File: src/rtl/tl_pkg.sv
// rtl/tl_pkg.sv - TileLink-UL opcodes and A-channel burst helpers
package tl_pkg;

  localparam logic [2:0] PUT_FULL        = 3'd0;
  localparam logic [2:0] PUT_PARTIAL     = 3'd1;
  localparam logic [2:0] GET             = 3'd4;
  localparam logic [2:0] ACCESS_ACK      = 3'd0;
  localparam logic [2:0] ACCESS_ACK_DATA = 3'd1;

  localparam int TL_CNT_W    = 12;
  localparam int TL_MAX_SIZE = 12;

  // Sizes beyond 4 KiB are a protocol error and deliberately fall through as single-beat.
  function automatic logic is_burst(input logic [2:0] opcode, input int unsigned size,
                                    input int unsigned tl_dw);
    return ((opcode == PUT_FULL) || (opcode == PUT_PARTIAL)) &&
           (size > $clog2(tl_dw / 8)) && (size <= TL_MAX_SIZE);
  endfunction

  // Shift by the size difference so 4 KiB does not overflow the counter width.
  function automatic logic [TL_CNT_W-1:0] beat_count(input int unsigned size,
                                                    input int unsigned tl_dw);
    return TL_CNT_W'(1) << (size - $clog2(tl_dw / 8));
  endfunction

endpackage

File: src/rtl/rr_priority_pick.sv
// rtl/rr_priority_pick.sv - first set request at or after a rotating base
module rr_priority_pick #(
  parameter int N  = 2,
  parameter int IW = $clog2(N)
) (
  input  logic [N-1:0]  req,
  input  logic [IW-1:0] base,
  output logic [N-1:0]  onehot,
  output logic [IW-1:0] idx,
  output logic          any
);

  int unsigned k;

  always_comb begin
    onehot = '0;
    idx    = '0;
    any    = 1'b0;
    k      = 0;
    for (int off = 0; off < N; off++) begin
      k = int'(base) + off;
      if (k >= N) k = k - N;
      if (!any && req[k]) begin
        any       = 1'b1;
        idx       = IW'(k);
        onehot[k] = 1'b1;
      end
    end
  end

endmodule

File: src/rtl/tilelink_a_arbiter.sv
// rtl/tilelink_a_arbiter.sv - round-robin A-channel arbiter that locks the grant across Put bursts
module tilelink_a_arbiter
  import tl_pkg::*;
#(
  parameter int M     = 2,
  parameter int TL_DW = 32,
  parameter int TL_SZ = 4,
  parameter int CNT_W = 12
) (
  input  logic                 tilelink_clock_i,
  input  logic                 tilelink_reset_i,
  input  logic [M-1:0]         req_valid,
  input  logic [3*M-1:0]       req_opcode,
  input  logic [TL_SZ*M-1:0]   req_size,
  input  logic                 dn_ready,
  output logic [M-1:0]         grant,
  output logic [$clog2(M)-1:0] grant_idx,
  output logic                 grant_valid,
  output logic                 last_beat,
  output logic                 locked
);

  localparam int IW = $clog2(M);

  logic [IW-1:0]    rr_ptr;
  logic [IW-1:0]    lock_idx;
  logic [CNT_W-1:0] beats_left;

  logic [M-1:0]     pick_onehot;
  logic [IW-1:0]    pick_idx;
  logic             pick_any;
  logic [IW-1:0]    sel_idx;
  logic [2:0]       sel_opcode;
  logic [TL_SZ-1:0] sel_size;
  logic             sel_burst;
  logic [CNT_W-1:0] first_left;
  logic             fire;

  rr_priority_pick #(.N(M), .IW(IW)) u_pick (
    .req    (req_valid),
    .base   (rr_ptr),
    .onehot (pick_onehot),
    .idx    (pick_idx),
    .any    (pick_any)
  );

  assign sel_idx    = locked ? lock_idx : pick_idx;
  assign sel_opcode = req_opcode[3*int'(sel_idx) +: 3];
  assign sel_size   = req_size[TL_SZ*int'(sel_idx) +: TL_SZ];
  assign sel_burst  = is_burst(sel_opcode, 32'(sel_size), TL_DW);
  assign first_left = CNT_W'(beat_count(32'(sel_size), TL_DW)) - CNT_W'(1);

  // Outputs depend only on state and req_valid, so the grant holds while dn_ready is low.
  always_comb begin
    grant       = '0;
    grant_idx   = '0;
    grant_valid = 1'b0;
    last_beat   = 1'b0;
    if (!tilelink_reset_i) begin
      if (locked) begin
        grant[lock_idx] = 1'b1;
        grant_idx       = lock_idx;
        grant_valid     = req_valid[lock_idx];
        last_beat       = (beats_left == CNT_W'(1));
      end else if (pick_any) begin
        grant       = pick_onehot;
        grant_idx   = pick_idx;
        grant_valid = 1'b1;
        last_beat   = !sel_burst;
      end
    end
  end

  assign fire = grant_valid & dn_ready;

  function automatic logic [IW-1:0] next_ptr(input logic [IW-1:0] p);
    return (p == IW'(M - 1)) ? '0 : p + IW'(1);
  endfunction

  always_ff @(posedge tilelink_clock_i) begin
    if (tilelink_reset_i) begin
      rr_ptr     <= '0;
      locked     <= 1'b0;
      lock_idx   <= '0;
      beats_left <= '0;
    end else if (fire) begin
      if (locked) begin
        if (beats_left == CNT_W'(1)) begin
          locked     <= 1'b0;
          beats_left <= '0;
          rr_ptr     <= next_ptr(lock_idx);
        end else begin
          beats_left <= beats_left - CNT_W'(1);
        end
      end else if (sel_burst) begin
        locked     <= 1'b1;
        lock_idx   <= pick_idx;
        beats_left <= first_left;
      end else begin
        rr_ptr <= next_ptr(pick_idx);
      end
    end
  end

endmodule

File: config.mk
export PLATFORM = asap7
export DESIGN_NAME = tilelink_a_arbiter
export DESIGN_NICKNAME = d
export VERILOG_FILES = /design/src/rtl/tl_pkg.sv /design/src/rtl/rr_priority_pick.sv /design/src/rtl/tilelink_a_arbiter.sv
export SDC_FILE = /design/constraint.sdc
export NUM_CORES = 1
export LEC_CHECK = 0
export BUFFER_PORTS_ARGS = -buffer_cell BUFx2_ASAP7_75t_R
export CAP_MARGIN = 10
export CORE_ASPECT_RATIO = 0.9
export CORE_MARGIN = 0.5
export CORE_UTILIZATION = 50
export CORNER = BC
export CTS_CLUSTER_DIAMETER = 10
export DETAILED_ROUTE_END_ITERATION = 6
export PLACE_DENSITY = 0.81
export REMOVE_ABC_BUFFERS = 1
export SLEW_MARGIN = 30
export SYNTH_ARGS = -nofsm -noshare
export SYNTH_HDL_FRONTEND = slang
export SYNTH_SLANG_ARGS = --single-unit
File: constraint.sdc
# times in ps, capacitances in fF
create_clock -name tilelink_clock_i -period 605 [get_ports tilelink_clock_i]
set_clock_uncertainty 5 [all_clocks]
set_input_delay 0 -clock tilelink_clock_i [delete_from_list [all_inputs] [get_ports tilelink_clock_i]]
set_output_delay 0 -clock tilelink_clock_i [all_outputs]
set_load 0.5 [all_outputs]
==> results of run 1 <==
final timing paths:
check,end,cells past startpoint
max reg2reg,beats_left[10],8
max,last_beat,8
min,lock_idx,5
min reg2reg,beats_left[9],2
state kept, by name, summed over array words and instances, names as in the netlist:
register and count:
beats_left 12, lock_idx 1, locked 1, rr_ptr 1
synth_stat cells, drive strengths merged:
| master | instances | share of area |
|---|---|---|
| AND2 | 12 | 0.048 |
| AND3 | 11 | 0.044 |
| AND4 | 5 | 0.025 |
| AND5 | 2 | 0.011 |
| AO21 | 17 | 0.069 |
| AO22 | 1 | 0.0060 |
| AO31 | 2 | 0.021 |
| AO32 | 3 | 0.016 |
| AOI21 | 6 | 0.032 |
| AOI211 | 2 | 0.016 |
| AOI22 | 1 | 0.0067 |
| AOI221 | 1 | 0.0093 |
| BUF | 13 | 0.054 |
| DFFHQN | 15 | 0.20 |
| INV | 11 | 0.022 |
| NAND2 | 17 | 0.068 |
| NOR2 | 13 | 0.052 |
| OA21 | 19 | 0.089 |
| OA211 | 14 | 0.075 |
| OA31 | 1 | 0.010 |
| OAI21 | 5 | 0.027 |
| OAI22 | 2 | 0.013 |
| OR2 | 3 | 0.012 |
| OR3 | 8 | 0.033 |
| OR4 | 6 | 0.028 |
| XNOR2 | 2 | 0.015 |
cell families (layout without fill, tap and decap cells):
kind of cell / count (synthesis) / after routing
simple gates: 77 / 77
compound gates: 74 / 74
xor+xnor: 2 / 2
flops: 15 / 15
buf+inv: 24 / 42
metal layers:
layer  vias up  share of wire
M6           0              0
M4          16          0.072
M2         998           0.41
M3         118           0.49
M1         739              -
M5           0          0.023
M7           -              0
worst max-delay path: cells and delay by family, from the launching register on:
kind            cells  cell delay [ps]
compound gates      4              116
buf+inv             1               13
flops               1               96
simple gates        3              119
power by group through the flow:
stage / registers, mW / logic [mW] / clock network [mW]
6_report: 0.0474 / 0.0612 / 0.0315
3_5_place_dp: 0.0489 / 0.0599 / 0
2_1_floorplan: 0.0481 / 0.0499 / 0
3_3_place_gp: 0.0489 / 0.0593 / 0
5_1_grt: 0.0477 / 0.0635 / 0.0325
4_1_cts: 0.0474 / 0.0607 / 0.0310
what timing repair did:
item                       CTS  global route
hold buffers                 5             0
resized for setup            0             0
setup endpoints to repair    0             0
hold endpoints to repair     6             0
through the flow:
step                      area (um^2)  hold slack, ps  setup slack, ps  utilization  std cells
after floorplan                  20.7           -10.3              281            -        179
after global placement           23.6            12.6              248        0.551        247
after detailed placement         23.6            13.0              247        0.551        247
after CTS                        24.5            5.53              220        0.570        256
after global routing             24.5            5.39              200        0.570        256
final                            24.5            5.54              215        0.570        256
final cells by class:
class	instances	share of cell area
repair buffers	27	0.0805
inverters	11	0.0197
clock buffers	4	0.0185
flip-flops and latches	15	0.179
well taps	46	0.0549
multi-input cells	153	0.648
==> impl_metrics.toml, run 1 <==
[run_status]
status = "finished clean"

[route]
finalWirelength_um = 444
routed_via_density = 7.31
wire_per_inst_um = 1.73
ant_nets = 0
via_count = 1871
dr_wl_m3_um = 216
first_iter_violations = 27
wl_m4_um = 32
first_pass_iters = 4
detail_route.wirelength.m2_um = 183
drc = 0

[timing]
post-route-period-util = 0.645
setup_viol = 0
period_needed_ps = 390
rsz0062_at_grt = "false"
fmax_mhz = 2560
finalMaxSlewViolations = 0
hold_viol = 0
max_slew_margin = 0.504
max_slew.worst_pin.slew_ps = 159
tns_ps = 0

[worst_setup_path]
regToRegSetupSlack_ps = 242
r2r_start = "locked"
path_cells = "NAND2x1, OAI21x1, AO21x2, OR3x2, AND2x2, OA211x2, OA21x2, BUFx2"
slowest_stage = "DFFHQNx1"
critPathMaxFanout = 26
crit_type = "register to output pin"
critPathMaxStageDelay_ps = 96
crit_start = "locked"
arrival_ps = 385
cp-end-kind = "output pin"
required_ps = 600
start_kind = "register"

[global_route]
grt_util_all_layers = 0.102
gr-total-overflow = 0
use_m4 = 0.0159
busiest_layer = "M2"
grt_max_degree = 27
m3_usage = 0.210
grt_pass1_wl_um = 736
gr-usage-m2 = 0.246
grt_pass1_vias = 1675

[floorplanning]
core_um2 = 42.9
die_area_um2 = 58.0
rows = 23
die_width_um = 7.97
ios = 25
fp.dieH_um = 7.27
initial_core_util = 0.510

[clock_network]
clk_pin_slew_worst_paths_ps = 22
cts_root_buf = "BUFx2"
cts_made_buffers = 3
cts_buffer_depth = 2
postCtsSetupRepairBufs = 0
cts_tree = "done"
h-tree-depth = 1
clk-insertion-delay-late_ps = 33
cts_sinks = 15

[synthesis]
syn_inst = 192
ys_ff_latch = 15
synthSimpleGateAreaFrac = 0.320
synth_compound_area_frac = 0.389
ys_types = 31
synthXorXnorAreaFrac = 0.0147
yosysSeqAreaShare = 0.200
yosys_warnings = 1
synth_comb_area_leader = "compound AO/OA/AOI/OAI gates"
synth_adder_area_share = 0
netlist_area_um2 = 21.9
syn_avg_cell_area_um2 = 0.114

[place]
port_buffers = 22
gp_congestion = 0.502
dpl.hpwl_um = 329

[power]
power.density_nw_per_um2 = 5730
vdd_drop_max_uv = 1800
power.share.switching = 0.355
p_switching_uw = 49.8
combPwrFrac = 0.437
p_total_uw = 140
p_int_uw = 90.3
clkPwrFrac = 0.225
power.leakage_nw = 15.2
p_seq_frac = 0.338

[hold_path]
min_from = "req_valid[1]"
min_path_type = "primary input to register"

[layout]
fin_nets = 230
n_fill_cell = 239
register_area_um2 = 4.37
layout_commonest_cell = "BUFx2"
syn_to_final_growth_pct = 11.8
multi_input_area_um2 = 15.8
final_cell_mix = "30 x BUFx2, 19 x OA21x2, 17 x NAND2x1, 16 x AO21x1, 15 x DFFHQNx1"
diodes = 0
drive_gt1_frac = 0.419

[run]
drv_cap = 0
No activity file was read; power rests on OpenSTA's default activity.
==> run 2: changes to the inputs <==
clock period = 390 ps   (was 605 ps; I/O delays follow)
==> impl_metrics.toml, run 2 (synthesized netlist as in run 1, its figures left out) <==
[place]
dpl.hpwl_um = 313
place_inst = 248
place_area_um2 = 23.7
port_buffers = 22
gp_congestion = 0.488

[route]
first_iter_violations = 55
first_pass_iters = 3
routed_via_density = 7.15
ant_nets = 0
via_count = 1838
drc = 0
wire_per_inst_um = 1.65
finalWirelength_um = 423

[global_route]
grt_pass1_wl_um = 726
grt_pass1_vias = 1631
grt_max_degree = 24
gr-total-overflow = 0
grt_util_all_layers = 0.102

[timing]
period_needed_ps = 303
hold_viol = 0
max_slew.worst_pin.slew_ps = 76.8
post-route-period-util = 0.777
rsz0062_at_grt = "false"
setup_viol = 0
max_slew_margin = 0.760
finalMaxSlewViolations = 0
fmax_mhz = 3300
hold_ws_ps = 4.10
tns_ps = 0

[worst_setup_path]
crit_type = "register to output pin"
path_cells = "OR2x2, OAI21x1, AO21x2, OR3x2, AND2x2, OA211x2, OA21x2, BUFx2"
required_ps = 385
regToRegSetupSlack_ps = 116
r2r_start = "lock_idx"
r2r-end = "beats_left[2]"
cp-end-kind = "output pin"
critPathMaxStageDelay_ps = 54
arrival_ps = 298
reg2reg_depth = 7
slowest_stage = "DFFHQNx1"
start_kind = "register"
critPathMaxFanout = 12
crit_buf_inv = 1
cp_top_family = "compound AO/OA/AOI/OAI gates"

[clock_network]
clk-insertion-delay-late_ps = 34
cts_made_buffers = 3
cts_buffer_depth = 2
cts_tree = "done"
cts_root_buf = "BUFx2"
h-tree-depth = 1
cts_resized = 0
cts_sinks = 15
clk_pin_slew_worst_paths_ps = 23

[layout]
fin_nets = 231
drive_gt1_frac = 0.422
layout_commonest_cell = "BUFx2"
largest_reg_flops = 12
design_area_um2 = 24.5
syn_to_final_growth_pct = 12.2
largest-register = "beats_left"
fin_cells = 257
final_cell_mix = "30 x BUFx2, 19 x OA21x2, 17 x NAND2x1, 16 x AO21x1, 15 x DFFHQNx1"
n_fill_cell = 227
diodes = 0

[power]
power.leakage_nw = 15.3
vdd_drop_max_uv = 3280
power.density_nw_per_um2 = 8830

[floorplanning]
die_area_um2 = 58.0
core_um2 = 42.9
die_width_um = 7.97
initial_core_util = 0.510
ios = 25
rows = 23
fp.dieH_um = 7.27

[hold_path]
holdPathEnd = "lock_idx"
whs_path_depth = 5
min_path_type = "primary input to register"
min_from = "req_valid[1]"

[run]
drv_cap = 0

[run_status]
status = "finished clean"
==> run 2: changes by cell type in the layout (fill, tap and decap cells not counted), sizes merged <==
cell  change
BUF       +1
==> run 2: stage by stage <==
stage	power (mW)	util	setup WS (ps)
after detailed placement	0.168	0.553	119
after global routing	0.223	0.572	78.2
after global placement	0.168	0.553	119
after floorplan	0.152	-	65.6
after CTS	0.216	0.572	89.0
final	0.217	0.572	87.1
==> run 2: worst min-delay path: stages <==
cell and delay [ps]:
BUFx2 13, INVx1 10, OR4x1 13, AOI21x1 6, BUFx2 12
==> run 2: what timing repair did <==
item                                   in CTS  in global routing
setup buffers                               0                  0
endpoints found under the hold margin       6                  0
hold buffers                                5                  0
==> run 2: area by class of cell <==
type / instances / area [um^2] / area share
Sequential cell: 15 / 4.37 / 0.178
Timing Repair Buffer: 28 / 2.06 / 0.0838
Inverter: 11 / 0.481 / 0.0196
Clock buffer: 4 / 0.452 / 0.0184
Multi-Input combinational cell: 153 / 15.8 / 0.645
Tap cell: 46 / 1.34 / 0.0547
==> run 2: report_power, final <==
part	internal [mW]	total [mW]	switching [mW]	leakage [nW]
combinational	0.0477	0.0975	0.0498	12.5
clock	0.0277	0.0492	0.0215	0.359
sequential	0.0643	0.0699	0.00558	2.46
total	0.140	0.217	0.0769	15.3
==> run 2: worst max-delay path by stage <==
stage | start | endpoint | cells past startpoint
floorplan | locked | beats_left[2] | 7
global placement | lock_idx | beats_left[2] | 7
detailed placement | lock_idx | beats_left[2] | 7
CTS | lock_idx | last_beat | 8
global route | lock_idx | last_beat | 8
finish | lock_idx | last_beat | 8
==> run 2: routing by layer <==
layer | vias up | share of wire | GRT usage | routed length (um)
M1 | 741 | - | - | -
M2 | 976 | 0.41 | 0.251 | 175
M3 | 106 | 0.48 | 0.197 | 204
M4 | 15 | 0.080 | 0.0280 | 34
M5 | 0 | 0.021 | 0.0229 | 9
M6 | 0 | 0 | 0 | 0
M7 | - | 0 | 0 | 0
==> run 3: changes to the inputs <==
PLACE_DENSITY = 0.83   (was 0.81)
clock period = 263 ps   (was 390 ps; I/O delays follow)
==> impl_metrics.toml, run 3 (synthesized netlist as in run 1, its figures left out) <==
[run_status]
status = "finished clean"

[timing]
max_slew_margin = 0.849
hold_ws_ps = 10.1
post-route-period-util = 0.972
setup_viol = 0
worst_slack_ps = 7.29
rsz0062_at_grt = "true"
period_needed_ps = 256
finalMaxSlewViolations = 0
tns_ps = 0
fmax_mhz = 3910
max_slew.worst_pin.slew_ps = 48.3
hold_viol = 0

[route]
first_iter_violations = 77
wire_per_inst_um = 1.68
drc = 0
finalWirelength_um = 466
routed_via_density = 7.04
ant_nets = 0
first_pass_iters = 4
via_count = 1950

[layout]
final_cell_mix = "29 x BUFx2, 22 x BUFx3, 19 x OA21x2, 16 x AO21x1, 16 x NAND2x1"
drive_gt1_frac = 0.481
design_area_um2 = 26.5
layout_commonest_cell = "BUFx2"
fin_nets = 251
largest_reg_flops = 12
diodes = 0
final_core_utilization = 0.617
syn_to_final_growth_pct = 21.1
largest-register = "beats_left"
fin_cells = 277

[place]
port_buffers = 22
place_area_um2 = 24.7
dpl.hpwl_um = 343
place_inst = 259
place_worst_setup_slack_ps = 10.6
gp_congestion = 0.517

[worst_setup_path]
arrival_ps = 251
cp_top_family = "compound AO/OA/AOI/OAI gates"
crit_type = "register to output pin"
critPathMaxFanout = 7
path_cells = "BUFx3, NAND2x2, OAI21x1, BUFx3, AOI21x1, OR3x2, AND2x4, OA211x2, OA21x2, BUFx3"
critPathMaxStageDelay_ps = 45
cpMostUsedCell = "BUFx3"
crit_buf_inv = 3
required_ps = 258
slowest_stage = "DFFHQNx1"
cp-end-kind = "output pin"
start_kind = "register"

[clock_network]
cts_buffer_depth = 2
cts_made_buffers = 3
cts_tree = "done"
clk-insertion-delay-late_ps = 33
cts_sinks = 15
h-tree-depth = 1
cts_root_buf = "BUFx2"
clk_pin_slew_worst_paths_ps = 21

[floorplanning]
initial_core_util = 0.510
rows = 23
core_um2 = 42.9
fp.dieH_um = 7.27
die_width_um = 7.97
ios = 25
die_area_um2 = 58.0

[global_route]
grt_pass1_wl_um = 741
grt_util_all_layers = 0.104
grt_max_degree = 20
gr-total-overflow = 0
grt_pass1_vias = 1744

[power]
p_total_uw = 338
vdd_drop_max_uv = 5120
power.density_nw_per_um2 = 12800
power.leakage_nw = 17.6

[run]
drv_cap = 0

[hold_path]
min_path_type = "primary input to register"
[run 3: cell count changes in the layout (fill, tap and decap cells not counted)]
cell and delta:
AND2x2 -2, AND2x4 +2, BUFx2 -1, BUFx3 +21
NAND2x1 -1, NAND2x2 +1, OR3x1 -1, OR3x2 +1
[run 3: layer usage]
metal  wire length [um]  track usage  vias up
M1                    -            -      781
M7                    0            0        -
M6                    0            0        0
M3                  227        0.206      127
M2                  187        0.252     1026
M4                   38       0.0189       16
M5                   12       0.0300        0
[run 3: worst paths after layout]
path | startpoint | endpoint | slack, ps | depth (start not counted)
hold / removal | req_valid[1] | lock_idx | 10 | 5
setup reg to reg | locked | beats_left[3] | 17 | 10
setup / recovery | locked | last_beat | 7 | 10
hold reg to reg | beats_left[9] | beats_left[9] | 45 | 2
[run 3: area by class of cell]
| cell class | instances | area, um^2 |
|---|---|---|
| Timing Repair Buffer | 48 | 3.82 |
| Tap cell | 46 | 1.34 |
| Multi-Input combinational cell | 153 | 16.0 |
| Sequential cell | 15 | 4.37 |
| Fill cell | 221 | 16.4 |
| Inverter | 11 | 0.481 |
| Clock buffer | 4 | 0.452 |
[run 3: power by group]
part	switching (mW)	internal, mW	total (mW)
logic	0.0801	0.0835	0.164
registers	0.00712	0.0953	0.102
clock network	0.0314	0.0410	0.0724
total	0.119	0.220	0.338
[run 3: timing repair]
item,in CTS,in global routing
setup buffers,5,4
hold endpoints to repair,6,0
hold buffers,5,0
pin swaps,4,5
setup endpoints to repair,1,1
gates resized for setup,4,1
[run 3: worst reg2reg max path, stage by stage (launching register included)]
cell      delay [ps]
DFFHQNx1          45
BUFx3             18
NAND2x2           11
OAI21x1           19
BUFx3             18
AOI21x1            9
OR3x2             27
BUFx3             18
AO31x2            31
NAND2x1           14
AND4x2            25
